--- config.mk ---
export PLATFORM = asap7
export DESIGN_NAME = execute_ldst_queue_flat
export DESIGN_NICKNAME = d
export VERILOG_FILES = /design/src/rtl/execute_ldst_queue_pkg.sv /design/src/rtl/execute_ldst_queue_if.sv /design/src/rtl/execute_ldst_queue_fifo.sv /design/src/rtl/execute_ldst_queue.sv /design/src/flat_wrapper.sv
export SDC_FILE = /design/constraint.sdc
export NUM_CORES = 1
export LEC_CHECK = 0
export ABC_CLOCK_PERIOD_IN_PS = 610
export BUFFER_PORTS_ARGS = -buffer_cell BUFx2_ASAP7_75t_R
export CORE_AREA = 2 2 20.4 16
export CORNER = BC
export CTS_CLUSTER_SIZE = 10
export DETAILED_ROUTE_END_ITERATION = 8
export DIE_AREA = 0 0 22.4 18
export MAX_ROUTING_LAYER = M5
export PLACE_DENSITY = 0.79
export SLEW_MARGIN = 25
export SYNTH_ARGS = -nofsm -noshare
export SYNTH_HDL_FRONTEND = slang
export SYNTH_SLANG_ARGS = --single-unit
--- constraint.sdc ---
# times in ps, capacitances in fF
create_clock -name iCLOCK -period 610 [get_ports iCLOCK]
set_clock_uncertainty 10 [all_clocks]
set_input_delay 61 -clock iCLOCK [delete_from_list [all_inputs] [get_ports iCLOCK]]
set_output_delay 61 -clock iCLOCK [all_outputs]
set_load 3 [all_outputs]
--- src/rtl/execute_ldst_queue_pkg.sv ---
// Shared types and load-data alignment for execute_ldst_queue.
// The signed-load variant is selected with EXECUTE_LDST_QUEUE_SIGNEXT_EN.
package execute_ldst_queue_pkg;

   localparam int DATA_W = 32;

   typedef enum logic [1:0] {
      ORDER_BYTE = 2'b00,
      ORDER_HALF = 2'b01,
      ORDER_WORD = 2'b10
   } order_e;

   // Per-request metadata held in the FIFO alongside tag and destination.
   typedef struct packed {
      logic       rw;
      logic       sgn;
      logic [1:0] order;
      logic [1:0] shift;
   } meta_t;

   localparam int META_W = $bits(meta_t);

   function automatic logic [DATA_W-1:0] alignLoad(
      input logic [DATA_W-1:0] data,
      input logic [1:0]        shift,
      input logic [1:0]        order,
      input logic              sgn
   );
      logic [DATA_W-1:0] w_shifted;
      logic [DATA_W-1:0] w_result;
      w_shifted = data >> {shift, 3'b000};
      case (order)
         ORDER_BYTE: w_result = {{24{sgn & w_shifted[7]}}, w_shifted[7:0]};
         ORDER_HALF: w_result = {{16{sgn & w_shifted[15]}}, w_shifted[15:0]};
         default:    w_result = w_shifted;
      endcase
      return w_result;
   endfunction

endpackage

--- src/rtl/execute_ldst_queue_if.sv ---
// Scheduler, data-port and completion signals of execute_ldst_queue.
// iREQ_SIGNED exists only when EXECUTE_LDST_QUEUE_SIGNEXT_EN is defined.
interface execute_ldst_queue_if #(
   parameter int P_DEPTH = 4,
   parameter int P_TAG_W = 6,
   parameter int P_REG_W = 6
);
   logic                     iFLUSH;
   logic                     iREQ_VALID;
   logic                     oREQ_LOCK;
   logic                     iREQ_RW;
   logic [31:0]              iREQ_ADDR;
   logic [31:0]              iREQ_DATA;
   logic [3:0]               iREQ_MASK;
   logic [1:0]               iREQ_ORDER;
   logic [1:0]               iREQ_SHIFT;
   logic [P_TAG_W-1:0]       iREQ_TAG;
   logic [P_REG_W-1:0]       iREQ_DEST;
`ifdef EXECUTE_LDST_QUEUE_SIGNEXT_EN
   logic                     iREQ_SIGNED;
`endif
   logic                     oDATAIO_REQ;
   logic                     iDATAIO_BUSY;
   logic                     oDATAIO_RW;
   logic [31:0]              oDATAIO_ADDR;
   logic [31:0]              oDATAIO_DATA;
   logic [3:0]               oDATAIO_MASK;
   logic [1:0]               oDATAIO_ORDER;
   logic                     iDATAIO_REQ;
   logic [31:0]              iDATAIO_DATA;
   logic                     oDONE_VALID;
   logic [P_TAG_W-1:0]       oDONE_TAG;
   logic [P_REG_W-1:0]       oDONE_DEST;
   logic                     oDONE_WRITEBACK;
   logic [31:0]              oDONE_DATA;
   logic [$clog2(P_DEPTH):0] oCOUNT;
   logic                     oERR;

   modport slave (
`ifdef EXECUTE_LDST_QUEUE_SIGNEXT_EN
      input  iREQ_SIGNED,
`endif
      input  iFLUSH, iREQ_VALID, iREQ_RW, iREQ_ADDR, iREQ_DATA, iREQ_MASK,
             iREQ_ORDER, iREQ_SHIFT, iREQ_TAG, iREQ_DEST,
             iDATAIO_BUSY, iDATAIO_REQ, iDATAIO_DATA,
      output oREQ_LOCK, oDATAIO_REQ, oDATAIO_RW, oDATAIO_ADDR, oDATAIO_DATA,
             oDATAIO_MASK, oDATAIO_ORDER, oDONE_VALID, oDONE_TAG, oDONE_DEST,
             oDONE_WRITEBACK, oDONE_DATA, oCOUNT, oERR
   );

   modport master (
`ifdef EXECUTE_LDST_QUEUE_SIGNEXT_EN
      output iREQ_SIGNED,
`endif
      output iFLUSH, iREQ_VALID, iREQ_RW, iREQ_ADDR, iREQ_DATA, iREQ_MASK,
             iREQ_ORDER, iREQ_SHIFT, iREQ_TAG, iREQ_DEST,
             iDATAIO_BUSY, iDATAIO_REQ, iDATAIO_DATA,
      input  oREQ_LOCK, oDATAIO_REQ, oDATAIO_RW, oDATAIO_ADDR, oDATAIO_DATA,
             oDATAIO_MASK, oDATAIO_ORDER, oDONE_VALID, oDONE_TAG, oDONE_DEST,
             oDONE_WRITEBACK, oDONE_DATA, oCOUNT, oERR
   );

endinterface

--- src/rtl/execute_ldst_queue_fifo.sv ---
// Synchronous FIFO with occupancy count and a broadcast kill that marks
// every stored entry (including one written in the same cycle) as killed.
module execute_ldst_queue_fifo #(
   parameter int P_DEPTH = 4,
   parameter int P_WIDTH = 8,
   localparam int PTR_W  = $clog2(P_DEPTH),
   localparam int CNT_W  = $clog2(P_DEPTH) + 1
) (
   input  logic               iCLOCK,
   input  logic               iRESET_SYNC,
   input  logic               i_push,
   input  logic [P_WIDTH-1:0] i_pushData,
   input  logic               i_pop,
   input  logic               i_kill,
   output logic [P_WIDTH-1:0] o_headData,
   output logic               o_headKilled,
   output logic               o_full,
   output logic               o_empty,
   output logic [CNT_W-1:0]   o_count
);

   logic [P_WIDTH-1:0] r_mem [P_DEPTH];
   logic [P_DEPTH-1:0] r_killed;
   logic [PTR_W-1:0]   r_wrPtr;
   logic [PTR_W-1:0]   r_rdPtr;
   logic [CNT_W-1:0]   r_count;
   logic               w_doPush;
   logic               w_doPop;

   assign o_empty      = (r_count == '0);
   assign o_full       = (r_count == CNT_W'(P_DEPTH));
   assign w_doPop      = i_pop && !o_empty;
   assign w_doPush     = i_push && (!o_full || w_doPop);
   assign o_headData   = r_mem[r_rdPtr];
   assign o_headKilled = r_killed[r_rdPtr];
   assign o_count      = r_count;

   always_ff @(posedge iCLOCK) begin
      if (w_doPush) begin
         r_mem[r_wrPtr] <= i_pushData;
      end
   end

   // Kill wins over a same-cycle push so a freshly written entry is also marked.
   always_ff @(posedge iCLOCK) begin
      if (iRESET_SYNC) begin
         r_wrPtr  <= '0;
         r_rdPtr  <= '0;
         r_count  <= '0;
         r_killed <= '0;
      end else begin
         if (w_doPush) begin
            r_wrPtr <= r_wrPtr + 1'b1;
         end
         if (w_doPop) begin
            r_rdPtr <= r_rdPtr + 1'b1;
         end
         if (i_kill) begin
            r_killed <= '1;
         end else if (w_doPush) begin
            r_killed[r_wrPtr] <= 1'b0;
         end
         case ({w_doPush, w_doPop})
            2'b10:   r_count <= r_count + 1'b1;
            2'b01:   r_count <= r_count - 1'b1;
            default: r_count <= r_count;
         endcase
      end
   end

endmodule

--- src/rtl/execute_ldst_queue.sv ---
// Pipelined load/store execute port: one issue register in front of the data
// port, an in-order metadata FIFO of outstanding requests, registered completion.
// Define EXECUTE_LDST_QUEUE_SIGNEXT_EN to enable signed byte/half loads.
module execute_ldst_queue
   import execute_ldst_queue_pkg::*;
#(
   parameter int P_DEPTH = 4,
   parameter int P_TAG_W = 6,
   parameter int P_REG_W = 6
) (
   input logic                 iCLOCK,
   input logic                 iRESET_SYNC,
   execute_ldst_queue_if.slave bus
);

   localparam int CNT_W   = $clog2(P_DEPTH) + 1;
   localparam int ENTRY_W = META_W + P_TAG_W + P_REG_W;

   logic               r_issueValid;
   logic               r_rw;
   logic               r_sgn;
   logic [31:0]        r_addr;
   logic [31:0]        r_data;
   logic [3:0]         r_mask;
   logic [1:0]         r_order;
   logic [1:0]         r_shift;
   logic [P_TAG_W-1:0] r_tag;
   logic [P_REG_W-1:0] r_dest;

   logic               r_doneValid;
   logic [P_TAG_W-1:0] r_doneTag;
   logic [P_REG_W-1:0] r_doneDest;
   logic               r_doneWb;
   logic [31:0]        r_doneData;
   logic               r_err;

   logic               w_reqSigned;
   logic               w_empty;
   logic               w_full;
   logic               w_headKilled;
   logic [ENTRY_W-1:0] w_headData;
   logic [ENTRY_W-1:0] w_pushData;
   logic [CNT_W-1:0]   w_count;
   meta_t              w_pushMeta;
   meta_t              w_headMeta;
   logic [P_TAG_W-1:0] w_headTag;
   logic [P_REG_W-1:0] w_headDest;
   logic               w_pop;
   logic               w_respErr;
   logic               w_issueFire;
   logic               w_lock;
   logic               w_accept;
   logic               w_complete;

`ifdef EXECUTE_LDST_QUEUE_SIGNEXT_EN
   assign w_reqSigned = bus.iREQ_SIGNED;
`else
   assign w_reqSigned = 1'b0;
`endif

   // A response may free the slot the issuing request needs in the same cycle.
   assign w_pop       = bus.iDATAIO_REQ && !w_empty;
   assign w_respErr   = bus.iDATAIO_REQ && w_empty;
   assign w_issueFire = r_issueValid && !bus.iDATAIO_BUSY && (!w_full || w_pop)
                        && !bus.iFLUSH && !iRESET_SYNC;
   assign w_lock      = r_issueValid && !w_issueFire;
   assign w_accept    = bus.iREQ_VALID && !w_lock && !bus.iFLUSH;
   assign w_complete  = w_pop && !w_headKilled && !bus.iFLUSH;

   assign w_pushMeta  = '{rw: r_rw, sgn: r_sgn, order: r_order, shift: r_shift};
   assign w_pushData  = {w_pushMeta, r_tag, r_dest};
   assign {w_headMeta, w_headTag, w_headDest} = w_headData;

   execute_ldst_queue_fifo #(
      .P_DEPTH (P_DEPTH),
      .P_WIDTH (ENTRY_W)
   ) u_fifo (
      .iCLOCK       (iCLOCK),
      .iRESET_SYNC  (iRESET_SYNC),
      .i_push       (w_issueFire),
      .i_pushData   (w_pushData),
      .i_pop        (w_pop),
      .i_kill       (bus.iFLUSH),
      .o_headData   (w_headData),
      .o_headKilled (w_headKilled),
      .o_full       (w_full),
      .o_empty      (w_empty),
      .o_count      (w_count)
   );

   always_ff @(posedge iCLOCK) begin
      if (iRESET_SYNC) begin
         r_issueValid <= 1'b0;
         r_rw         <= 1'b0;
         r_sgn        <= 1'b0;
         r_addr       <= '0;
         r_data       <= '0;
         r_mask       <= '0;
         r_order      <= '0;
         r_shift      <= '0;
         r_tag        <= '0;
         r_dest       <= '0;
      end else if (bus.iFLUSH) begin
         r_issueValid <= 1'b0;
      end else if (w_accept) begin
         r_issueValid <= 1'b1;
         r_rw         <= bus.iREQ_RW;
         r_sgn        <= w_reqSigned;
         r_addr       <= bus.iREQ_ADDR;
         r_data       <= bus.iREQ_DATA;
         r_mask       <= bus.iREQ_MASK;
         r_order      <= bus.iREQ_ORDER;
         r_shift      <= bus.iREQ_SHIFT;
         r_tag        <= bus.iREQ_TAG;
         r_dest       <= bus.iREQ_DEST;
      end else if (w_issueFire) begin
         r_issueValid <= 1'b0;
      end
   end

   // Completion fields only change on a live completion; stores return zero data.
   always_ff @(posedge iCLOCK) begin
      if (iRESET_SYNC) begin
         r_doneValid <= 1'b0;
         r_doneTag   <= '0;
         r_doneDest  <= '0;
         r_doneWb    <= 1'b0;
         r_doneData  <= '0;
         r_err       <= 1'b0;
      end else begin
         r_doneValid <= w_complete;
         if (w_complete) begin
            r_doneTag  <= w_headTag;
            r_doneDest <= w_headDest;
            r_doneWb   <= !w_headMeta.rw;
            r_doneData <= w_headMeta.rw ? 32'h0 :
                          alignLoad(bus.iDATAIO_DATA, w_headMeta.shift,
                                    w_headMeta.order, w_headMeta.sgn);
         end
         if (w_respErr) begin
            r_err <= 1'b1;
         end
      end
   end

   assign bus.oREQ_LOCK       = w_lock;
   assign bus.oDATAIO_REQ     = w_issueFire;
   assign bus.oDATAIO_RW      = r_rw;
   assign bus.oDATAIO_ADDR    = r_addr;
   assign bus.oDATAIO_DATA    = r_data;
   assign bus.oDATAIO_MASK    = r_mask;
   assign bus.oDATAIO_ORDER   = r_order;
   assign bus.oDONE_VALID     = r_doneValid;
   assign bus.oDONE_TAG       = r_doneTag;
   assign bus.oDONE_DEST      = r_doneDest;
   assign bus.oDONE_WRITEBACK = r_doneWb;
   assign bus.oDONE_DATA      = r_doneData;
   assign bus.oCOUNT          = w_count;
   assign bus.oERR            = r_err;

endmodule

--- src/flat_wrapper.sv ---
// flat-port wrapper written by rule: the top's interface ports become plain ports
module execute_ldst_queue_flat import execute_ldst_queue_pkg::*;
#(
   parameter int P_DEPTH = 4,
   parameter int P_TAG_W = 6,
   parameter int P_REG_W = 6
)
  (iCLOCK, iRESET_SYNC, bus_iFLUSH, bus_iREQ_VALID, bus_iREQ_RW, bus_iREQ_ADDR, bus_iREQ_DATA, bus_iREQ_MASK, bus_iREQ_ORDER, bus_iREQ_SHIFT, bus_iREQ_TAG, bus_iREQ_DEST, bus_iDATAIO_BUSY, bus_iDATAIO_REQ, bus_iDATAIO_DATA, bus_oREQ_LOCK, bus_oDATAIO_REQ, bus_oDATAIO_RW, bus_oDATAIO_ADDR, bus_oDATAIO_DATA, bus_oDATAIO_MASK, bus_oDATAIO_ORDER, bus_oDONE_VALID, bus_oDONE_TAG, bus_oDONE_DEST, bus_oDONE_WRITEBACK, bus_oDONE_DATA, bus_oCOUNT, bus_oERR);
  execute_ldst_queue_if #(.P_DEPTH(P_DEPTH), .P_TAG_W(P_TAG_W), .P_REG_W(P_REG_W)) bus_i ();
  input logic iCLOCK;
  input logic iRESET_SYNC;
  input wire logic [$bits(bus_i.iFLUSH)-1:0] bus_iFLUSH;
  input wire logic [$bits(bus_i.iREQ_VALID)-1:0] bus_iREQ_VALID;
  input wire logic [$bits(bus_i.iREQ_RW)-1:0] bus_iREQ_RW;
  input wire logic [$bits(bus_i.iREQ_ADDR)-1:0] bus_iREQ_ADDR;
  input wire logic [$bits(bus_i.iREQ_DATA)-1:0] bus_iREQ_DATA;
  input wire logic [$bits(bus_i.iREQ_MASK)-1:0] bus_iREQ_MASK;
  input wire logic [$bits(bus_i.iREQ_ORDER)-1:0] bus_iREQ_ORDER;
  input wire logic [$bits(bus_i.iREQ_SHIFT)-1:0] bus_iREQ_SHIFT;
  input wire logic [$bits(bus_i.iREQ_TAG)-1:0] bus_iREQ_TAG;
  input wire logic [$bits(bus_i.iREQ_DEST)-1:0] bus_iREQ_DEST;
  input wire logic [$bits(bus_i.iDATAIO_BUSY)-1:0] bus_iDATAIO_BUSY;
  input wire logic [$bits(bus_i.iDATAIO_REQ)-1:0] bus_iDATAIO_REQ;
  input wire logic [$bits(bus_i.iDATAIO_DATA)-1:0] bus_iDATAIO_DATA;
  output wire logic [$bits(bus_i.oREQ_LOCK)-1:0] bus_oREQ_LOCK;
  output wire logic [$bits(bus_i.oDATAIO_REQ)-1:0] bus_oDATAIO_REQ;
  output wire logic [$bits(bus_i.oDATAIO_RW)-1:0] bus_oDATAIO_RW;
  output wire logic [$bits(bus_i.oDATAIO_ADDR)-1:0] bus_oDATAIO_ADDR;
  output wire logic [$bits(bus_i.oDATAIO_DATA)-1:0] bus_oDATAIO_DATA;
  output wire logic [$bits(bus_i.oDATAIO_MASK)-1:0] bus_oDATAIO_MASK;
  output wire logic [$bits(bus_i.oDATAIO_ORDER)-1:0] bus_oDATAIO_ORDER;
  output wire logic [$bits(bus_i.oDONE_VALID)-1:0] bus_oDONE_VALID;
  output wire logic [$bits(bus_i.oDONE_TAG)-1:0] bus_oDONE_TAG;
  output wire logic [$bits(bus_i.oDONE_DEST)-1:0] bus_oDONE_DEST;
  output wire logic [$bits(bus_i.oDONE_WRITEBACK)-1:0] bus_oDONE_WRITEBACK;
  output wire logic [$bits(bus_i.oDONE_DATA)-1:0] bus_oDONE_DATA;
  output wire logic [$bits(bus_i.oCOUNT)-1:0] bus_oCOUNT;
  output wire logic [$bits(bus_i.oERR)-1:0] bus_oERR;
  assign bus_i.iFLUSH = bus_iFLUSH;
  assign bus_i.iREQ_VALID = bus_iREQ_VALID;
  assign bus_i.iREQ_RW = bus_iREQ_RW;
  assign bus_i.iREQ_ADDR = bus_iREQ_ADDR;
  assign bus_i.iREQ_DATA = bus_iREQ_DATA;
  assign bus_i.iREQ_MASK = bus_iREQ_MASK;
  assign bus_i.iREQ_ORDER = bus_iREQ_ORDER;
  assign bus_i.iREQ_SHIFT = bus_iREQ_SHIFT;
  assign bus_i.iREQ_TAG = bus_iREQ_TAG;
  assign bus_i.iREQ_DEST = bus_iREQ_DEST;
  assign bus_i.iDATAIO_BUSY = bus_iDATAIO_BUSY;
  assign bus_i.iDATAIO_REQ = bus_iDATAIO_REQ;
  assign bus_i.iDATAIO_DATA = bus_iDATAIO_DATA;
  assign bus_oREQ_LOCK = bus_i.oREQ_LOCK;
  assign bus_oDATAIO_REQ = bus_i.oDATAIO_REQ;
  assign bus_oDATAIO_RW = bus_i.oDATAIO_RW;
  assign bus_oDATAIO_ADDR = bus_i.oDATAIO_ADDR;
  assign bus_oDATAIO_DATA = bus_i.oDATAIO_DATA;
  assign bus_oDATAIO_MASK = bus_i.oDATAIO_MASK;
  assign bus_oDATAIO_ORDER = bus_i.oDATAIO_ORDER;
  assign bus_oDONE_VALID = bus_i.oDONE_VALID;
  assign bus_oDONE_TAG = bus_i.oDONE_TAG;
  assign bus_oDONE_DEST = bus_i.oDONE_DEST;
  assign bus_oDONE_WRITEBACK = bus_i.oDONE_WRITEBACK;
  assign bus_oDONE_DATA = bus_i.oDONE_DATA;
  assign bus_oCOUNT = bus_i.oCOUNT;
  assign bus_oERR = bus_i.oERR;
  execute_ldst_queue #(.P_DEPTH(P_DEPTH), .P_TAG_W(P_TAG_W), .P_REG_W(P_REG_W)) u_core (.iCLOCK(iCLOCK), .iRESET_SYNC(iRESET_SYNC), .bus(bus_i));
endmodule
==> run_results.csv, run 1 <==
group,metric,value,unit
routing,num_vias,10200,
clocking,cts_setup_buffers,0,
placement,dp_slack,208,ps
power,vdd_drop_max,0.00199,V
critical_path,critPathLaunchType,"register",
yosys,synth_common_cells,"DFFHQNx1, NAND2x1, INVx1",
yosys,synthArstFlopShare,0,%
global_route,grt_pass1_wl,4990,um
timing,fin_tns_setup,0,ps
routing,drcViolationCount,0,
final_layout,drive_gt1_share,47.6,%
timing,tightest_slew,231,ps
yosys,syn_avg_cell_area,0.130,um2
placement,dp_hpwl,2280,um
timing,holdWs,8.35,ps
final_layout,fin_util,65.0,%
yosys,seq_area_frac_synth,45.4,%
clocking,cts_buffer_depth,3,
timing,fin_crit_sh,59.8,%
final_layout,fin_nets,1470,
die,initial_core_util,54.5,%
routing,first_iter_violations,251,
clocking,numCtsBuffers,25,
yosys,syn-cell-area,137,um2
yosys,synth_top_area_share,45.4,%
routing,m4_length,491,um
power,leakage,106,nW
clocking,hold_buffers,87,
yosys,yosysWarnings,1,
routing,routedWlPerCell,2.27,um
job,maxCapViolCount,0,
die,ioPinCount,246,
routing,postRouteAntennaNets,0,
routing,viasPerCell,7.03,
critical_path,endpoint_kind,"register",
timing,relSlewSlack,27.7,%
clocking,cts.sink_count,214,
timing,hold_viol,0,
global_route,grt_pass1_vias,9374,
yosys,synth_area_leaders,"DFFHQNx1, OA211x2, NAND2x1",
routing,dr.pass1.iters,4,
yosys,yosysTopAreaCell,"DFFHQNx1",
placement,gp_congestion,0.628,
routing,wl,3300,um
final_layout,design_area,164,um2
clocking,cts_tree,"done",
yosys,synth_ff_type,"DFFHQNx1",
clocking,worstSkewPairLatency,73,ps
clocking,cts_root_buffer,"BUFx4",
timing,timing.fmax,2740,MHz
placement,dpl_cell_area,152,um2
yosys,syn_nets,1182,
yosys,ys_ff_latch,214,
timing,setup_ws,245,ps
yosys,yosys.cell_count.top_type,"DFFHQNx1",
critical_path,cp.arrival,419,ps
yosys,synth_cell_types,30,
timing,fin_crit,365,ps
global_route,grt_max_degree,102,
worst_hold_path,hold_class,"in -> reg",
routing,m3_length,1370,um
clocking,cts.clk_slew.worst_paths,13,ps
global_route,grt-ovfl-total,0,
yosys,syn_inst,1059,
run_status,outcome,"finished clean",
critical_path,required,664,ps
placement,io_buffers,245,
die,die_area,403,um2
clocking,cts_resized,0,
critical_path,path_max_fanout,53,
die,num_rows,51,
die,die_width,22.4,um
die,core_area,252,um2
global_route,track_usage,12.3,%
clocking,htree_levels,1,
timing,maxSlewViolCount,0,
timing,rsz0062_at_grt,"no",
critical_path,crit_type,"reg -> reg",
final_layout,diodes,0,
power,power_density,7370,mW/mm2
timing,final-setup-viol-count,0,
routing,wl_m2,1300,um
final_layout,area_growth,19.3,%
die,die-height,18,um
## path summary, 6_finish.rpt
check                                           endpoint  depth (start not counted)                                start  slack, ps
setup / recovery  u_core.bus.oDONE_DATA[30]$_SDFFE_PP0P_                          7                             register        245
hold / removal    u_core.bus.oDONE_DATA[15]$_SDFFE_PP0P_                          3                 bus_iDATAIO_DATA[23]          8
setup reg to reg  u_core.bus.oDONE_DATA[30]$_SDFFE_PP0P_                          7                             register        245
hold reg to reg      u_core.u_fifo.r_mem[3][8]$_DFFE_PP_                          1  u_core.u_fifo.r_mem[3][8]$_DFFE_PP_         27
## state kept, by name (all words and copies together), names as in the netlist, 2 cells and up, named ones only
| name | count |
|---|---|
| u_core.u_fifo.r_wrPtr | 2 |
| u_core.bus.oDATAIO_MASK | 4 |
| u_core.bus.oDONE_DEST | 6 |
| u_core.bus.oDATAIO_DATA | 32 |
| u_core.bus.oDONE_TAG | 6 |
| u_core.u_fifo.r_rdPtr | 2 |
| u_core.bus.oDATAIO_ADDR | 32 |
| u_core.r_dest | 6 |
| u_core.u_fifo.r_mem | 68 |
| u_core.bus.oDATAIO_ORDER | 2 |
| u_core.r_shift | 2 |
| u_core.bus.oDONE_DATA | 32 |
| u_core.u_fifo.o_count | 3 |
| u_core.u_fifo.r_killed | 4 |
| u_core.r_tag | 6 |
## stage by stage
stage / std cells / power (mW)
floorplan: 1059 / 0.794
global placement: 1333 / 0.836
detailed placement: 1333 / 0.837
CTS: 1452 / 1.21
global route: 1454 / 1.24
finish: 1454 / 1.21
## worst max-delay path, cell delays in order, from the launching register on
cell      delay, ps
DFFHQNx2         64
BUFx3            58
NAND2x1           9
OA211x2          40
OR2x2            41
OR4x1            75
OA22x2           39
NOR2x1            8
## logic make-up after synthesis
logic type	Yosys count	share of synthesized area, %
simple gates	314	20.3
buf+inv	241	10.0
xor+xnor	2	0.233
compound gates	288	24.1
flops	214	45.4
## where the power goes
group,switching [mW],internal (mW)
combinational,0.111,0.125
clock,0.178,0.191
sequential,0.0277,0.575
## cells in the final DEF, fill, tap and decap left out, types with 3 or more instances in the layout
| cell type | instances |
|---|---|
| AND3x1 | 19 |
| OR3x1 | 23 |
| BUFx8 | 22 |
| NOR2x1 | 16 |
| DFFHQNx1 | 213 |
| AO22x1 | 8 |
| OAI21x1 | 3 |
| BUFx4 | 3 |
| AND2x2 | 66 |
| OA21x2 | 51 |
| BUFx2 | 337 |
| OR4x1 | 5 |
| AO32x1 | 16 |
| BUFx3 | 3 |
| OA211x2 | 133 |
| AOI21x1 | 47 |
| INVx1 | 161 |
| OR2x2 | 11 |
| OA22x2 | 4 |
| AO21x1 | 13 |
| OAI22x1 | 12 |
| NAND2x1 | 167 |
## area by class of cell
| type | count | area [um2] |
|---|---|---|
| Multi-Input combinational cell | 604 | 61.3 |
| Clock inverter | 1 | 0.117 |
| Inverter | 164 | 7.25 |
| Sequential cell | 214 | 62.4 |
| Timing Repair Buffer | 338 | 25.3 |
| Tap cell | 102 | 2.97 |
| Clock buffer | 31 | 4.64 |
| Fill cell | 1236 | 88.2 |
## metal layers
metal	up-vias	track usage (%)	share of wire, %
M1	4052	-	-
M2	5312	22.3	39
M3	722	16.4	41
M4	138	5.37	15
M5	0	2.46	4.3
M6	0	-	0
M7	-	-	0
No activity file was read; power rests on OpenSTA's default activity.
==> run 2: changes to the inputs <==
--- a/config.mk
+++ b/config.mk
@@ -5,7 +5,7 @@
 export SDC_FILE = /design/constraint.sdc
 export NUM_CORES = 1
 export LEC_CHECK = 0
-export ABC_CLOCK_PERIOD_IN_PS = 610
+export ABC_CLOCK_PERIOD_IN_PS = 370
 export BUFFER_PORTS_ARGS = -buffer_cell BUFx2_ASAP7_75t_R
 export CORE_AREA = 2 2 20.4 16
 export CORNER = BC
==> constraint.sdc (replaced) <==
# times in ps, capacitances in fF
create_clock -name iCLOCK -period 370 [get_ports iCLOCK]
set_clock_uncertainty 10 [all_clocks]
set_input_delay 37 -clock iCLOCK [delete_from_list [all_inputs] [get_ports iCLOCK]]
set_output_delay 37 -clock iCLOCK [all_outputs]
set_load 3 [all_outputs]
==> run_results.csv, run 2 (synthesis gave the netlist of run 1 again) <==
group,metric,value,unit
run_status,outcome,"finished clean",
job,maxCapViolCount,0,
final_layout,drive_gt1_share,55.2,%
clocking,cts_root_buffer,"BUFx4",
routing,dr.pass1.iters,4,
die,initial_core_util,54.5,%
final_layout,fin_util,71.6,%
die,die-height,18,um
placement,dp_hpwl,2360,um
clocking,cts.sink_count,214,
timing,maxSlewViolCount,0,
critical_path,path_max_fanout,41,
worst_hold_path,hold_class,"in -> reg",
final_layout,layout_commonest_cell,"BUFx2",
global_route,grt_max_degree,45,
critical_path,slowest_stage,"OR3x4",
timing,setup_ws,63.5,ps
clocking,numCtsBuffers,25,
routing,postRouteAntennaNets,0,
clocking,worstSkewPairLatency,71,ps
timing,relSlewSlack,63.0,%
critical_path,endpoint_kind,"register",
die,die_width,22.4,um
power,leakage,118,nW
final_layout,largest_reg_flops,68,
placement,dp_slack,69.6,ps
final_layout,final_cell_mix,"BUFx2, DFFHQNx1, NAND2x1, INVx1, OA211x2",
timing,tightest_slew,119,ps
final_layout,fin_nets,1699,
timing,rsz0062_at_grt,"no",
routing,drcViolationCount,0,
timing,hold_viol,0,
critical_path,slowest_delay,45,ps
timing,fin_crit_sh,82.8,%
final_layout,multiInputGateArea,61.3,um2
clocking,cts_resized,0,
power,finalPower,2.06,mW
critical_path,crit_type,"reg -> reg",
critical_path,cp.arrival,358,ps
critical_path,critPathLaunchType,"register",
final_layout,seq_area,62.4,um2
routing,wl,3760,um
clocking,cts.clk_slew.worst_paths,12,ps
die,ioPinCount,246,
placement,io_buffers,245,
global_route,grt-ovfl-total,0,
clocking,cts_setup_buffers,0,
placement,gp_congestion,0.625,
final_layout,top_register,"u_core.u_fifo.r_mem",
power,vdd_drop_max,0.00333,V
timing,timing.fmax,3260,MHz
timing,final-setup-viol-count,0,
routing,viasPerCell,6.90,
power,power_density,11400,mW/mm2
clocking,htree_levels,1,
final_layout,num-fill-cells,1143,
routing,routedWlPerCell,2.23,um
global_route,track_usage,14.1,%
routing,first_iter_violations,259,
die,num_rows,51,
clocking,cts_buffer_depth,3,
clocking,cts_tree,"done",
final_layout,diodes,0,
critical_path,required,422,ps
critical_path,worstPathCellList,"OR4x1, AO21x2, INVx4, NOR2x2, OR3x4, BUFx6f, NAND2x1, OA211x2, BUFx2",
routing,num_vias,11600,
die,die_area,403,um2
die,core_area,252,um2
final_layout,area_growth,31.3,%
global_route,grt_pass1_wl,5690,um
timing,fin_tns_setup,0,ps
timing,fin_crit,306,ps
global_route,grt_pass1_vias,10600,
==> run 2: changes by cell type in the layout (fill, tap and decap cells not counted), sizes merged <==
| cell | change |
|---|---|
| BUF | +230 |
==> run 2: worst paths after layout <==
check	from	slack [ps]	end	depth (start not counted)
max	u_core.r_issueValid$_SDFFE_PP0P_	64	u_core.bus.oDATAIO_ADDR[5]$_SDFFE_PP0P_	9
min	bus_iFLUSH	2	u_core.u_fifo.r_killed[0]$_SDFFE_PP0P_	5
max reg2reg	u_core.r_issueValid$_SDFFE_PP0P_	64	u_core.bus.oDATAIO_ADDR[5]$_SDFFE_PP0P_	9
min reg2reg	u_core.u_fifo.r_mem[3][10]$_DFFE_PP_	26	u_core.u_fifo.r_mem[3][10]$_DFFE_PP_	1
==> run 2: repair_timing <==
item | CTS | global route
endpoints found under the hold margin | 130 | 28
endpoints found under the setup margin | 0 | 0
hold buffers | 278 | 26
==> run 2: per-layer routing <==
metal	GRT usage (%)	vias up	wire length (um)
M7	-	-	0
M6	-	0	0
M5	2.58	0	152
M4	5.54	155	579
M3	20.3	910	1650
M2	24.5	6049	1370
M1	-	4511	-
==> run 2: worst max-delay path: cells and delay by family, from the launching register on <==
family,cells,cell delay [ps]
and+or+nand+nor,4,112
buffers and inverters,3,54
AOI/OAI and AO/OA,2,52
DFF,1,44
==> run 2: report_power, final <==
part	switching (mW)	internal, mW	total (mW)
logic	0.205	0.251	0.456
registers	0.0468	0.948	0.994
clock network	0.295	0.314	0.609
==> run 2: per-stage QoR <==
stage / instance area, um2 / hold WS (ps) / instances
after global routing: 180 / 0.0705 / 1684
final: 180 / 1.80 / 1684
after detailed placement: 153 / 26.2 / 1347
after CTS: 179 / -16.0 / 1658
after floorplan: 137 / 25.2 / 1059
after global placement: 153 / 25.9 / 1347
==> run 2: layout make-up <==
cell class                      instances  share of cell area [%]
Multi-Input combinational cell        604                    34.0
Clock inverter                          1                  0.0404
Inverter                              164                    4.02
Timing Repair Buffer                  567                    23.2
Sequential cell                       214                    34.6
Clock buffer                           32                    2.59
Tap cell                              102                    1.65
==> run 3: changes to the inputs <==
--- a/config.mk
+++ b/config.mk
@@ -5,7 +5,7 @@
 export SDC_FILE = /design/constraint.sdc
 export NUM_CORES = 1
 export LEC_CHECK = 0
-export ABC_CLOCK_PERIOD_IN_PS = 370
+export ABC_CLOCK_PERIOD_IN_PS = 310
 export BUFFER_PORTS_ARGS = -buffer_cell BUFx2_ASAP7_75t_R
 export CORE_AREA = 2 2 20.4 16
 export CORNER = BC
==> constraint.sdc (replaced) <==
# times in ps, capacitances in fF
create_clock -name iCLOCK -period 310 [get_ports iCLOCK]
set_clock_uncertainty 10 [all_clocks]
set_input_delay 31 -clock iCLOCK [delete_from_list [all_inputs] [get_ports iCLOCK]]
set_output_delay 31 -clock iCLOCK [all_outputs]
set_load 3 [all_outputs]
==> run_results.csv, run 3 (synthesis gave the netlist of run 1 again) <==
group,metric,value,unit
critical_path,crit_type,"reg -> reg",
timing,rsz0062_at_grt,"no",
final_layout,drive_gt1_share,56.2,%
job,maxCapViolCount,0,
timing,fin_crit_sh,95.9,%
clocking,cts.sink_count,214,
critical_path,cp.arrival,352,ps
clocking,cts_buffer_depth,3,
critical_path,worstPathCellList,"OR4x1, AO21x2, INVx4, NOR2x2, OR3x4, BUFx3, NAND2x1, OA211x2, BUFx2",
final_layout,top_register,"u_core.u_fifo.r_mem",
timing,timing.fmax,3360,MHz
routing,dr.pass1.iters,4,
die,die_area,403,um2
final_layout,seq_area,62.4,um2
timing,hold_viol,0,
die,core_area,252,um2
final_layout,num-fill-cells,1108,
clocking,cts_root_buffer,"BUFx4",
timing,tightest_slew,109,ps
die,initial_core_util,54.5,%
clocking,cts.clk_slew.worst_paths,12,ps
routing,first_iter_violations,259,
critical_path,required,365,ps
die,die-height,18,um
final_layout,fin_nets,1737,
run_status,outcome,"finished clean",
clocking,htree_levels,1,
timing,fin_tns_setup,0,ps
critical_path,endpoint_kind,"register",
timing,setup_ws,12.6,ps
routing,viasPerCell,6.81,
routing,postRouteAntennaNets,0,
clocking,cts_tree,"done",
final_layout,area_growth,33.3,%
placement,dp_hpwl,2380,um
routing,num_vias,11700,
global_route,grt_max_degree,55,
global_route,grt_pass1_wl,5680,um
routing,wl,3820,um
routing,drcViolationCount,0,
critical_path,slowest_stage,"OR3x4",
timing,relSlewSlack,65.9,%
global_route,track_usage,14.0,%
final_layout,layout_commonest_cell,"BUFx2",
die,num_rows,51,
placement,io_buffers,245,
timing,fin_crit,297,ps
final_layout,diodes,0,
global_route,grt-ovfl-total,0,
power,leakage,121,nW
final_layout,final_cell_mix,"BUFx2, DFFHQNx1, NAND2x1, INVx1, OA211x2",
timing,final-setup-viol-count,0,
die,die_width,22.4,um
final_layout,largest_reg_flops,68,
critical_path,path_max_fanout,21,
die,ioPinCount,246,
power,finalPower,2.46,mW
final_layout,multiInputGateArea,61.3,um2
clocking,numCtsBuffers,25,
timing,maxSlewViolCount,0,
critical_path,slowest_delay,48,ps
clocking,worstSkewPairLatency,72,ps
final_layout,fin_util,72.7,%
placement,dp_slack,24.2,ps
worst_hold_path,hold_class,"in -> reg",
routing,routedWlPerCell,2.23,um
timing,holdWs,3.22,ps
power,vdd_drop_max,0.00397,V
power,power_density,13400,mW/mm2
global_route,grt_pass1_vias,10700,
critical_path,critPathLaunchType,"register",
placement,gp_congestion,0.628,
run 3: cell count changes in the layout (fill, tap and decap cells not counted):
cell and delta:
BUFx6f +1, BUFx2 +21, BUFx4f +1, BUFx3 +10, INVx3 +1
run 3: worst paths after layout:
path,end,slack (ps),start,cells after the start
max,u_core.bus.oDATAIO_ADDR[21]$_SDFFE_PP0P_,13,u_core.r_issueValid$_SDFFE_PP0P_,9
min,u_core.bus.oDONE_DATA[17]$_SDFFE_PP0P_,3,bus_iDATAIO_DATA[25],6
max reg2reg,u_core.bus.oDATAIO_ADDR[21]$_SDFFE_PP0P_,13,u_core.r_issueValid$_SDFFE_PP0P_,9
min reg2reg,u_core.u_fifo.r_mem[3][3]$_DFFE_PP_,27,u_core.u_fifo.r_mem[3][3]$_DFFE_PP_,1
run 3: area by class of cell:
class	count	share of cell area, %
multi-input combinational	604	33.4
timing repair buffer	605	24.4
inverter	164	3.96
tap	102	1.62
clock buffer	27	2.37
clock inverter	2	0.0796
sequential	214	34.1
run 3: power breakdown:
part           switching [mW]  internal, mW  total [mW]
combinational           0.251         0.313       0.564
clock                   0.348         0.359       0.707
sequential             0.0556          1.13        1.19
total                   0.655          1.80        2.46
run 3: stage by stage:
step | instance area (um2) | std cells
final | 183 | 1718
after global routing | 183 | 1718
after CTS | 179 | 1666
after detailed placement | 155 | 1358
after global placement | 155 | 1358
after floorplan | 137 | 1059
run 3: what timing repair did:
action                                  CTS  global route
hold buffers                            279            52
setup buffers                             0             0
endpoints found under the setup margin    0             0
resized for setup                         0             0
endpoints found under the hold margin   131            40
run 3: critical path, delay by kind of cell, from the launching register on:
family	cells	cell delay [ps]
AOI/OAI and AO/OA	2	50
buffers and inverters	3	61
DFF	1	45
and+or+nand+nor	4	109
run 3: layer usage:
layer,track usage (%),routed length [um]
M4,5.43,555
M6,-,0
M7,-,0
M2,24.3,1420
M3,20.0,1680
M5,3.04,175
